### config.mk
export PLATFORM = asap7
export DESIGN_NAME = split_block
export DESIGN_NICKNAME = d
export VERILOG_FILES = /design/src/rtl/aes_pkg.sv /design/src/rtl/block_hold_reg.sv /design/src/rtl/split_block.sv
export SDC_FILE = /design/constraint.sdc
export NUM_CORES = 1
export LEC_CHECK = 0
export BUFFER_PORTS_ARGS = -buffer_cell BUFx4_ASAP7_75t_R
export CAP_MARGIN = 20
export CORE_AREA = 1 1 26.4 16.5
export CORNER = TC
export DETAILED_ROUTE_END_ITERATION = 10
export DIE_AREA = 0 0 27.4 17.5
export HOLD_SLACK_MARGIN = 12.0
export PLACE_DENSITY_LB_ADDON = 0.05
export SKIP_LAST_GASP = 1
export SYNTH_ARGS = -nofsm -noshare
export SYNTH_HDL_FRONTEND = slang
export SYNTH_SLANG_ARGS = --single-unit
### constraint.sdc
# times in ps, capacitances in fF
create_clock -name clk_in -period 900 [get_ports clk_in]
set_input_delay 90 -clock clk_in [delete_from_list [all_inputs] [get_ports clk_in]]
set_output_delay 90 -clock clk_in [all_outputs]
set_load 5 [all_outputs]
### src/rtl/aes_pkg.sv
// Shared AES datapath types: block size and the packed 16-byte block type.
package aes_pkg;
  localparam int unsigned BLOCK_BYTES = 16;
  typedef logic [BLOCK_BYTES-1:0][7:0] block_t;
endpackage

### src/rtl/block_hold_reg.sv
// One-entry block register with full flag; load wins over unload in the same cycle.
module block_hold_reg
  import aes_pkg::*;
#(
  parameter int unsigned NUM_BYTES = BLOCK_BYTES
) (
  input  logic                      clk_i,
  input  logic                      rst_i,
  input  logic                      load_i,
  input  logic                      unload_i,
  input  logic [NUM_BYTES-1:0][7:0] data_i,
  output logic [NUM_BYTES-1:0][7:0] data_o,
  output logic                      full_o
);

  logic [NUM_BYTES-1:0][7:0] data_d, data_q;
  logic                      full_d, full_q;

  always_comb begin
    data_d = data_q;
    full_d = full_q;
    if (unload_i) full_d = 1'b0;
    if (load_i) begin
      data_d = data_i;
      full_d = 1'b1;
    end
  end

  always_ff @(posedge clk_i or posedge rst_i) begin
    if (rst_i) begin
      data_q <= '0;
      full_q <= 1'b0;
    end else begin
      data_q <= data_d;
      full_q <= full_d;
    end
  end

  assign data_o = data_q;
  assign full_o = full_q;

endmodule

### src/rtl/split_block.sv
// Serializes a multi-byte block into a byte stream, byte [0] first, with one pending block
// slot so consecutive blocks stream without a bubble; optional idle gap between bytes.
module split_block
  import aes_pkg::*;
#(
  parameter int unsigned NUM_BYTES  = BLOCK_BYTES,
  parameter int unsigned GAP_CYCLES = 0
) (
  input  logic                      clk_in,
  input  logic                      rst_in,
  input  logic [NUM_BYTES-1:0][7:0] block_in,
  input  logic                      block_valid_in,
  output logic                      block_ready_out,
  output logic [7:0]                byte_out,
  output logic                      byte_valid_out,
  input  logic                      byte_ready_in,
  output logic                      busy_out,
  output logic                      done_out
);

  localparam int unsigned IdxW = $clog2(NUM_BYTES);
  localparam int unsigned GapW = (GAP_CYCLES > 0) ? $clog2(GAP_CYCLES + 1) : 1;
  localparam logic [IdxW-1:0] LastIdx = IdxW'(NUM_BYTES - 1);
  // Loaded on the xfer edge; the gap state then counts down to zero inclusive.
  localparam logic [GapW-1:0] GapInit = GapW'((GAP_CYCLES > 0) ? GAP_CYCLES - 1 : 0);

  typedef enum logic [1:0] {StIdle, StSend, StGap} state_e;

  state_e                    state_d, state_q;
  logic [IdxW-1:0]           idx_d, idx_q;
  logic [GapW-1:0]           gap_d, gap_q;
  logic [NUM_BYTES-1:0][7:0] active_d, active_q;
  logic                      done_d, done_q;

  logic                      pend_load, pend_unload, pend_full;
  logic [NUM_BYTES-1:0][7:0] pend_data;
  logic                      accept, xfer;

  assign accept = block_valid_in & ~pend_full;
  assign xfer   = (state_q == StSend) & byte_ready_in;

  block_hold_reg #(
    .NUM_BYTES(NUM_BYTES)
  ) u_pending (
    .clk_i   (clk_in),
    .rst_i   (rst_in),
    .load_i  (pend_load),
    .unload_i(pend_unload),
    .data_i  (block_in),
    .data_o  (pend_data),
    .full_o  (pend_full)
  );

  always_comb begin
    state_d     = state_q;
    idx_d       = idx_q;
    gap_d       = gap_q;
    active_d    = active_q;
    done_d      = 1'b0;
    pend_load   = 1'b0;
    pend_unload = 1'b0;
    unique case (state_q)
      StIdle: begin
        if (accept) begin
          active_d = block_in;
          idx_d    = '0;
          state_d  = StSend;
        end
      end
      StSend: begin
        pend_load = accept;
        if (xfer) begin
          if (idx_q != LastIdx) begin
            idx_d = idx_q + IdxW'(1);
            if (GAP_CYCLES > 0) begin
              state_d = StGap;
              gap_d   = GapInit;
            end
          end else begin
            done_d = 1'b1;
            idx_d  = '0;
            // Pending block has priority; otherwise a same-cycle accept bypasses pending.
            if (pend_full) begin
              active_d    = pend_data;
              pend_unload = 1'b1;
            end else if (accept) begin
              active_d  = block_in;
              pend_load = 1'b0;
            end else begin
              state_d = StIdle;
            end
            if ((pend_full || accept) && (GAP_CYCLES > 0)) begin
              state_d = StGap;
              gap_d   = GapInit;
            end
          end
        end
      end
      StGap: begin
        pend_load = accept;
        if (gap_q == '0) begin
          state_d = StSend;
        end else begin
          gap_d = gap_q - GapW'(1);
        end
      end
      default: state_d = StIdle;
    endcase
  end

  always_ff @(posedge clk_in or posedge rst_in) begin
    if (rst_in) begin
      state_q  <= StIdle;
      idx_q    <= '0;
      gap_q    <= '0;
      active_q <= '0;
      done_q   <= 1'b0;
    end else begin
      state_q  <= state_d;
      idx_q    <= idx_d;
      gap_q    <= gap_d;
      active_q <= active_d;
      done_q   <= done_d;
    end
  end

  always_comb begin
    byte_valid_out  = (state_q == StSend);
    byte_out        = byte_valid_out ? active_q[idx_q] : 8'h00;
    busy_out        = (state_q != StIdle) | pend_full;
    done_out        = done_q;
    block_ready_out = ~pend_full;
  end

endmodule

; Word level (Yosys, flattened, before mapping)
; Cells that the tools add are included.
[classes]
n_eq_ne = 9
add_sub_neg = 2
n_bitwise = 4
muxes = 33
order_cmp = 1
reduce_logical = 7
[ops]
columns = operator, n
row1 = $mux W128, 4
row2 = $pmux W128 S2, 1
row3 = $bmux W8 S4, 1
row4 = $mux W8, 2
row5 = $mux W1, 13
row6 = $mux W2, 6
row7 = $mux W4, 3
row8 = $ne A2 B2 Y1 const B, 5
row9 = $pmux W4 S2, 1
row10 = $pmux W2 S3, 1
row11 = $reduce_and A3 Y1, 2
row12 = $reduce_and A6 Y1, 1
row13 = $reduce_bool A2 Y1, 3
row14 = $lt A4 B5 Y1 const B, 1
row15 = $add A4 B1 Y4 const B, 1
row16 = $ne A4 B4 Y1 const B, 1
row17 = $and A1 B1 Y1, 2
row18 = $eq A2 B1 Y1 const B, 1
row19 = $eq A2 B2 Y1 const B, 1
row20 = $logic_not A2 Y1, 1
row21 = $ne A2 B1 Y1 const B, 1
row22 = $pmux W1 S2, 1
row23 = $not A1 Y1, 1
row24 = $or A1 B1 Y1, 1
row25 = $sub A1 B1 Y1 const B, 1
[totals]
elab_cells = 93
output_inout_bits = 12
input_bits = 132
regBits = 265

; Logic depth before layout (Yosys ltp)
; Gate-level depths: netlist (run 1).
[depth]
ltp_word = 7
mapped_depth = 7
ltp_nobuf = 5

; Modules after synthesis
; A second synthesis (run 1) with hierarchy kept.
[hier_totals]
cells_unflattened = 1221
area_unflattened_um2 = 200.781
[by_module_without_submodules]
columns = mod, n_inst, cells_per_inst, area_per_inst_um2
row1 = split_block, 1, 675, 117.369
row2 = block_hold_reg, 1, 546, 83.412

; Worst setup path after synthesis (run 1)
; OpenSTA, ideal clock, no wires.
[synth_path]
path_kind = register to output
start = reg state_q[0]
end = out byte_out[2]
t_required_ps = 810.0
path_slack_ps = 560.8
n_path_buf = 1
path_stages_with_launch = 6
arrival_ps = 249.2
path_cell_list = DFFASRHQNx1 BUFx2 INVx1 NAND2x1 AO21x1 OAI22x1
[synth_via]
elab_chain_cells = 2
[synth_rtl]
columns = item, line
row1 = "start, declared", split_block.sv:29  ; state_e state_d, state_q;
row2 = "start signal, assigned", split_block.sv:113  ; state_q <= StIdle;
row3 = "start signal, assigned", split_block.sv:119  ; state_q <= state_d;
row4 = $eq A2 B1 Y1, split_block.sv:128  ; byte_valid_out = (state_q == StSend);
row5 = net byte_valid_out, split_block.sv:15  ; output logic byte_valid_out,
row6 = $mux W8, split_block.sv:129  ; byte_out = byte_valid_out ? active_q[idx_q] : 8'h00;
row7 = "end, declared", split_block.sv:14  ; output logic [7:0] byte_out,
; The timed path passes the listed nets, and every way through them passes these cells.

; Worst setup path after layout (run 1)
[layout_path]
start = reg idx_q[0]
end = reg u_pending.data_q, in the netlist u_pending.data_o[72]
[layout_via]
elab_chain_cells = 4
[layout_rtl]
columns = item, line
row1 = "start, declared", split_block.sv:30  ; logic [IdxW-1:0] idx_d, idx_q;
row2 = "start signal, assigned", split_block.sv:120  ; idx_q <= idx_d;
row3 = $ne A4 B4 Y1, split_block.sv:73  ; if (idx_q != LastIdx) begin
row4 = $mux W1, split_block.sv:73
row5 = $mux W1, split_block.sv:72  ; if (xfer) begin
row6 = $pmux W1 S2, split_block.sv:62  ; unique case (state_q)
row7 = "end signal, assigned", block_hold_reg.sv:34  ; data_q <= data_d;
row8 = "end, declared", block_hold_reg.sv:16  ; logic [NUM_BYTES-1:0][7:0] data_d, data_q;
; Every way passes these cells.
; A chain may end at the register's enable or synchronous reset.

==> results of run 1 <==
## power by group through the flow
stage	Sequential [mW]	Clock, mW	Combinational [mW]
global route	0.734	0.253	0.651
floorplan	0.719	0	0.542
finish	0.726	0.241	0.621
CTS	0.725	0.243	0.618
global placement	0.732	0	0.612
detailed placement	0.733	0	0.615
## cell type report
class                      instances  area (um^2)
tie                              263         11.5
multi-input combinational        712         79.7
clock buffer                      20         5.28
fill                            2083          172
sequential                       263         99.7
inverter                           8        0.408
clock inverter                     3        0.248
tap                              143         4.17
timing repair buffer             160         17.0
## routing by layer
layer | part of all wire [%] | routed length [um] | track usage, %
M4 | 10 | 420 | 2.29
M2 | 42 | 1740 | 28.8
M6 | 0 | 0 | 0
M3 | 45 | 1880 | 18.5
M5 | 2.8 | 118 | 1.68
M7 | 0 | 0 | 0
## cells in the mapped netlist
cell	number	area, um^2
DFFASRHQNx1	263	99.7
AOI22x1	256	37.3
AO21x1	203	17.8
NOR2x1	130	11.4
AND2x2	69	6.04
BUFx2	55	4.01
BUFx3	25	2.19
BUFx12f	13	3.41
BUFx4f	11	1.28
AO221x1	8	1.17
AO222x2	8	1.40
AO22x1	8	1.05
INVx1	8	0.350
OAI22x1	8	1.17
NAND2x1	3	0.262
OR2x2	3	0.262
OR3x1	3	0.262
XNOR2x2	3	0.481
AND3x1	2	0.175
BUFx6f	2	0.292
AND4x1	1	0.102
AO21x2	1	0.102
AO32x1	1	0.117
AOI21x1	1	0.117
NAND2x2	1	0.146
NAND3x1	1	0.160
NOR2x2	1	0.146
OA21x2	1	0.102
TIEHIx1	1	0.0437
## per-stage QoR
step                      cells  hold slack, ps  util, %  power, mW  setup slack [ps]
after global placement     1548            55.5     54.4       1.34               307
final                      1572            30.5     55.9       1.59               253
after CTS                  1571            32.1     55.8       1.59               277
after global routing       1572            28.6     55.9       1.64               240
after floorplan            1352            53.7        -       1.26              83.8
after detailed placement   1548            56.0     54.4       1.35               305
## cell families after synthesis
group                  count (synthesis)
XOR/XNOR                               3
other                                  1
AND/OR/NAND/NOR                      214
buffers and inverters                114
AO/OA/AOI/OAI                        495
flip-flops                           263
## critical path: cells and delay by family (launching register included)
family / cells / cell delay [ps]
compound gates: 1 / 41
simple gates: 2 / 91
buf+inv: 4 / 307
flops: 1 / 56
## state kept, by name (all words and copies together), names as in the netlist
signal,count
active_q,128
u_pending.data_o,128
idx_q,4
done_out,1
state_q,1
u_pending.full_o,1
## worst min-delay path by stage
stage | end | slack (ps) | depth (start not counted)
finish | u_pending.data_o[80]$_DFFE_PP0P_ | 30 | 2
floorplan | active_q[100]$_DFFE_PP0P_ | 54 | 1
detailed placement | active_q[99]$_DFFE_PP0P_ | 56 | 1
global route | u_pending.data_o[81]$_DFFE_PP0P_ | 29 | 2
global placement | active_q[105]$_DFFE_PP0P_ | 55 | 1
CTS | u_pending.data_o[80]$_DFFE_PP0P_ | 32 | 2
==> out/results.txt, run 1 <==
Critical Path Sink Type: flop
# Post-CTS Setup Buffers: 0
instance area after placement: 212 um^2
global-route wire length before repair: 6.46 mm
post-route antenna net violation count: 0
post-synthesis average cell area: 0.175 um^2
netlist area before placement: 191 um^2
power density over the cells: 7280 mW/mm^2
unrepaired setup endpoints after global routing: false
num ports: 144
average via count per standard cell: 8.16
worst endpoint required time: 955 ps
kind of path behind the tightest hold check: in2async
post-synthesis cell count: 1,090
number of sinks handled by clock tree synthesis: 263
pin count of the biggest net entering global routing: 129
CP Launch Point: idx_q[0]$_DFFE_PP0P_
starting utilization of the core area: 49.0%
last element of the critical path: u_pending.data_o[72]$_DFFE_PP0P_
Worst-Margin Slew: 350 ps
data arrival time of the critical path: 703 ps
PortBufs: 143
compound-gate portion of the synthesized area: 31.6%
number of gates given a new drive strength after cts: 0
sequential share of power: 45.7%
Final Setup Violations: 0
post-synthesis share of cell area spent on full adders, half adders and majority gates: 0%
worst r2r src: idx_q[0]$_DFFE_PP0P_
Iter 0 DRT Violations: 362
cts bufs inserted: 15
CTS Hold Bufs: 0
summed negative setup slack over all endpoints: 0 ps
core footprint: 390 um^2
commonest cells after routing, fill and taps aside: DFFASRHQNx1, TIEHIx1, AOI22x1
share of final-layout standard cells stronger than drive strength 1: 19.0%
P_int: 1.01 mW
Root Buffer Master: BUFx8
die boundary height: 17.5 um
max-cap violations: 0
Residual DRC: 0
kind of start point of the critical path: flop
maximum vdd drop: 2680 uV
clock latency on the worst-skew pair: 84 ps
count of unique library cells instantiated by Yosys: 29
most common cell type on the critical path: BUFx3
number of synthesized register bits: 263
deepest level of the CTS H-tree: 1
violations in the final reports: max-slew violations
maximum fanout encountered on the critical timing path: 99
minimum period implied by the final worst setup slack: 647 ps
crit-path max cell delay: 139 ps
buffer depth of the longest clock path: 3
final cycle utilization of the critical path: 71.9%
Final Max Tran Viols: 44
nets@finish: 1,555
Clock transition at path regs: 20 ps
Final Hold Vio Count: 0
clock tree from TritonCTS: built
critical path type: reg2reg
Finished Cell Area: 218 um^2
routed via count: 12,800
final wirelength: 4.16 mm
relative area change from synthesis to final layout: 14.1%
number of placement rows: 57
WL/cell: 2.65 um
power share of the clock group: 15.2%
combinational family with the most area after synthesis: compound AO/OA/AOI/OAI gates
half-perimeter wire length of the detailed placement result: 2.76 mm
maximum clock frequency: 1.55 GHz
width of the die: 27.4 um
crit path cell chain: BUFx3 > INVx2 > AND4x1 > NOR2x1 > BUFx3 > BUFx10 > AOI22x1
GRT Residual Overflow: 0
flop-to-flop setup slack: 253 ps
Pre-Repair DR Iteration Count: 4
Die ar.: 480 um^2
worst clock skew on the final layout: 8.26 ps
switching power as a share of total power: 36.3%
status: finished with violations
area fraction in and, or, nand and nor cells after synthesis: 9.91%
R2R Path End: u_pending.data_o[72]$_DFFE_PP0P_
switching power: 0.577 mW
post-synthesis sequential area ratio: 52.2%
ANT cells: 0
cell at the slowest stage of the critical path: INVx2
vias in the first global route: 11,200
XOR/XNOR Fraction of Synth Area: 0.252%
proportion of power drawn by combinational gates: 39.1%
global placement routability congestion: 0.570
count of synthesis-stage warnings from yosys: 1
worst r2r path cells: 7
reported leakage power: 156 nW
Total GRT Usage: 10.4%
relative slew slack: -9.47%
Power figures use the tool's default switching activity.
==> inputs of run 2 (changes only) <==
Clock period 900 ps to 520 ps, I/O delays scaled along.
==> run 2 against run 1 <==
Effect of this change:
- the run now ends clean
- routed wire length rose by 3.6%
- combinational power increased by 79%
- total power increased by 76%
- final cell count increased by 9.5%
==> out/results.txt, run 2 (same netlist as run 1, synthesis figures left out) <==
Finished Cell Area: 229 um^2
global placement routability congestion: 0.565
power density over the cells: 12,200 mW/mm^2
relative slew slack: 10.6%
max-cap violations: 0
unrepaired setup endpoints after global routing: false
critical path type: reg2out
Die ar.: 480 um^2
maximum clock frequency: 2.02 GHz
PortBufs: 143
final hold slack: 15.7 ps
Clock transition at path regs: 20 ps
maximum fanout encountered on the critical timing path: 66
Worst-Margin Slew: 286 ps
final wirelength: 4.31 mm
half-perimeter wire length of the detailed placement result: 2.92 mm
relative area change from synthesis to final layout: 20.1%
global-route wire length before repair: 6.70 mm
Pre-Repair DR Iteration Count: 4
clock latency on the worst-skew pair: 84 ps
average via count per standard cell: 7.89
worst clock skew on the final layout: 8.16 ps
number of sinks handled by clock tree synthesis: 263
deepest level of the CTS H-tree: 1
num ports: 144
reported leakage power: 169 nW
number of gates given a new drive strength after cts: 0
Iter 0 DRT Violations: 421
pin count of the biggest net entering global routing: 101
number of placement rows: 57
Final Setup Violations: 0
data arrival time of the critical path: 442 ps
die boundary height: 17.5 um
worst endpoint required time: 468 ps
status: finished, final reports clean
buffer depth of the longest clock path: 3
Total GRT Usage: 10.8%
GRT Residual Overflow: 0
maximum vdd drop: 4630 uV
post-route antenna net violation count: 0
final cycle utilization of the critical path: 95.1%
starting utilization of the core area: 49.0%
vias in the first global route: 12,000
summed negative setup slack over all endpoints: 0 ps
instance area after placement: 214 um^2
routed via count: 13,600
Final Worst Setup Slack: 25.7 ps
cts bufs inserted: 15
Residual DRC: 0
ANT cells: 0
kind of start point of the critical path: flop
WL/cell: 2.51 um
Final Max Tran Viols: 0
nets@finish: 1,702
Root Buffer Master: BUFx8
width of the die: 27.4 um
commonest cells after routing, fill and taps aside: DFFASRHQNx1, TIEHIx1, AOI22x1
minimum period implied by the final worst setup slack: 494 ps
share of final-layout standard cells stronger than drive strength 1: 26.7%
pre-CTS setup slack: 133 ps
Final Hold Vio Count: 0
core footprint: 390 um^2
Critical Path Sink Type: output pin
kind of path behind the tightest hold check: in2reg
clock tree from TritonCTS: built
[run 2: cell types whose count changed in the layout (fill, tap and decap cells not counted), sizes merged]
| cell | before | now |
|---|---|---|
| BUF | 180 | 329 |
[run 2: path summary, 6_finish.rpt]
kind / startpoint / to / depth (start not counted) / slack, ps
min in group asynchronous: rst_in / u_pending.data_o[82]$_DFFE_PP0P_ / 4 / 17
hold reg to reg: active_q[112]$_DFFE_PP0P_ / active_q[112]$_DFFE_PP0P_ / 1 / 55
setup / recovery: idx_q[0]$_DFFE_PP0P_ / byte_out[6] / 7 / 26
setup reg to reg: idx_q[2]$_DFFE_PP0P_ / u_pending.data_o[124]$_DFFE_PP0P_ / 6 / 105
hold / removal: block_in[2] / u_pending.data_o[2]$_DFFE_PP0P_ / 4 / 16
max in group asynchronous: rst_in / active_q[121]$_DFFE_PP0P_ / 5 / 356
[run 2: layout make-up]
class	count	area, um^2
clock buffer	22	5.55
multi-input combinational	712	79.7
tie	263	11.5
inverter	8	0.467
clock inverter	3	0.277
tap	143	4.17
sequential	263	99.7
timing repair buffer	307	28.0
fill	2057	160
[run 2: worst max-delay path, stage by stage (launching register included)]
cell,delay (ps)
DFFASRHQNx1,66
BUFx3,60
AND2x2,55
AO21x1,22
AO22x1,26
AO221x1,35
OAI22x1,19
BUFx4,36
[run 2: per-stage QoR]
stage          util, %  total power, mW  instances
6_report          58.9             2.79       1721
5_1_grt           58.9             2.88       1721
4_1_cts           58.9             2.79       1721
3_5_place_dp      54.9             2.35       1565
3_3_place_gp      54.9             2.34       1565
2_1_floorplan        -             2.18       1352
[run 2: routing by layer]
metal | vias up | wire length [um] | GRT usage (%)
M1 | 4675 | - | -
M2 | 7849 | 1770 | 28.7
M3 | 922 | 1960 | 19.7
M4 | 138 | 465 | 3.05
M5 | 0 | 123 | 1.82
M6 | 0 | 0 | 0
M7 | - | 0 | 0
[run 2: report_power, final]
| part | leakage [nW] | switching, mW | internal, mW |
|---|---|---|---|
| clock network | 8.82 | 0.206 | 0.225 |
| registers | 51.7 | 0.215 | 1.04 |
| logic | 108 | 0.596 | 0.511 |
| total | 169 | 1.02 | 1.77 |
[run 2: repair_timing]
action                    in CTS  in global routing
setup buffers                  0                  0
hold endpoints to repair     205                  0
hold buffers                 131                  0
==> inputs of run 3 (changes only) <==
Settings changed: CTS_BUF_LIST set to BUFx4_ASAP7_75t_R BUFx8_ASAP7_75t_R.
==> run 3 against run 2 <==
Effect of this change:
- hold slack better by 0.70 ps
- via count up 1.3%
- combinational power about the same
- critical path type unchanged
==> out/results.txt, run 3 (same netlist as run 1, synthesis figures left out) <==
status: finished, final reports clean
global routing M2 resource utilization: 29.0%
global-route wire length before repair: 6.76 mm
M4 layer usage reported by global route: 3.23%
Total GRT Usage: 10.9%
M3 global-route usage: 19.6%
power consumption: 2.85 mW
GRT Residual Overflow: 0
final wirelength: 4.35 mm
minimum period implied by the final worst setup slack: 488 ps
number of placement rows: 57
clock tree from TritonCTS: built
Die ar.: 480 um^2
num ports: 144
final core utilization: 59.6%
data arrival time of the critical path: 436 ps
buffer depth of the longest clock path: 3
starting utilization of the core area: 49.0%
Final Setup Violations: 0
Final Hold Vio Count: 0
maximum fanout encountered on the critical timing path: 66
post-route antenna net violation count: 0
commonest cells after routing, fill and taps aside: DFFASRHQNx1, TIEHIx1, AOI22x1
cts bufs inserted: 29
clock latency on the worst-skew pair: 86 ps
worst clock skew on the final layout: 6.54 ps
cell at the slowest stage of the critical path: BUFx3
deepest level of the CTS H-tree: 1
Crit path buffers/inverters: 2
max-cap violations: 0
cell type group with the largest total delay on the critical path: compound AO/OA/AOI/OAI gates
crit path cell chain: BUFx3 > AND2x2 > AO21x1 > AO22x1 > AO221x1 > OAI22x1 > BUFx4
Critical Path Sink Type: output pin
number of sinks handled by clock tree synthesis: 263
final cycle utilization of the critical path: 93.9%
reported leakage power: 171 nW
WL/cell: 2.47 um
Worst-Margin Slew: 292 ps
Iter 0 DRT Violations: 433
routed via count: 13,800
Clock transition at path regs: 17 ps
crit-path max cell delay: 66 ps
# Post-CTS Setup Buffers: 0
maximum vdd drop: 4420 uV
kind of path behind the tightest hold check: in2reg
width of the die: 27.4 um
worst r2r path cells: 6
Root Buffer Master: BUFx8
ANT cells: 0
worst hold stages: 4
global placement routability congestion: 0.565
share of final-layout standard cells stronger than drive strength 1: 28.4%
most heavily used metal layer in global routing: M2
kind of start point of the critical path: flop
worst endpoint required time: 468 ps
average via count per standard cell: 7.82
nets@finish: 1,728
CTS Hold Bufs: 137
core footprint: 390 um^2
pin count of the biggest net entering global routing: 101
Pre-Repair DR Iteration Count: 4
power density over the cells: 12,300 mW/mm^2
vias in the first global route: 12,100
Residual DRC: 0
stages on the worst setup path: 7
maximum clock frequency: 2.05 GHz
Final Max Tran Viols: 0
relative slew slack: 8.87%
unrepaired setup endpoints after global routing: false
summed negative setup slack over all endpoints: 0 ps
critical path type: reg2out
number of gates given a new drive strength after cts: 0
die boundary height: 17.5 um
half-perimeter wire length of the detailed placement result: 2.92 mm
relative area change from synthesis to final layout: 21.6%
PortBufs: 143
## run 3: worst register-to-register path: stages, from the launching register on
cell	delay [ps]
DFFASRHQNx1	79
NOR2x2	44
AND4x1	49
NOR2x1	21
BUFx10	51
BUFx6f	124
AOI22x1	43
## run 3: through the flow
stage | cells | cell area [um^2] | worst slack, ps | hold slack [ps]
detailed placement | 1565 | 214 | 133 | 56.0
global route | 1759 | 232 | 19.0 | 12.2
CTS | 1753 | 232 | 46.3 | 12.2
finish | 1759 | 232 | 31.9 | 16.4
floorplan | 1352 | 202 | 113 | 53.7
global placement | 1565 | 214 | 135 | 55.6
## run 3: area by class of cell
class / instances / area, um^2
Clock buffer: 48 / 7.60
Clock inverter: 3 / 0.175
Fill cell: 2072 / 158
Inverter: 8 / 0.467
Multi-Input combinational cell: 712 / 79.7
Sequential cell: 263 / 99.7
Tap cell: 143 / 4.17
Tie cell: 263 / 11.5
Timing Repair Buffer: 319 / 28.9
## run 3: worst paths after layout
path	startpoint	end	slack, ps
setup / recovery	idx_q[0]$_DFFE_PP0P_	byte_out[6]	32
hold / removal	block_in[101]	u_pending.data_o[101]$_DFFE_PP0P_	16
setup reg to reg	idx_q[2]$_DFFE_PP0P_	u_pending.data_o[123]$_DFFE_PP0P_	84
hold reg to reg	active_q[112]$_DFFE_PP0P_	active_q[112]$_DFFE_PP0P_	55
max in group asynchronous	rst_in	active_q[113]$_DFFE_PP0P_	349
min in group asynchronous	rst_in	u_pending.data_o[84]$_DFFE_PP0P_	34
## run 3: per-layer routing
layer	wire, um	vias to the layer above
M1	-	4739
M2	1770	7894
M3	1950	970
M4	497	155
M5	133	0
M6	0	0
M7	0	-
## run 3: power by group
part           internal (mW)  switching (mW)
Sequential              1.04           0.215
Clock                  0.278           0.208
Combinational          0.512           0.596
Total                   1.83            1.02
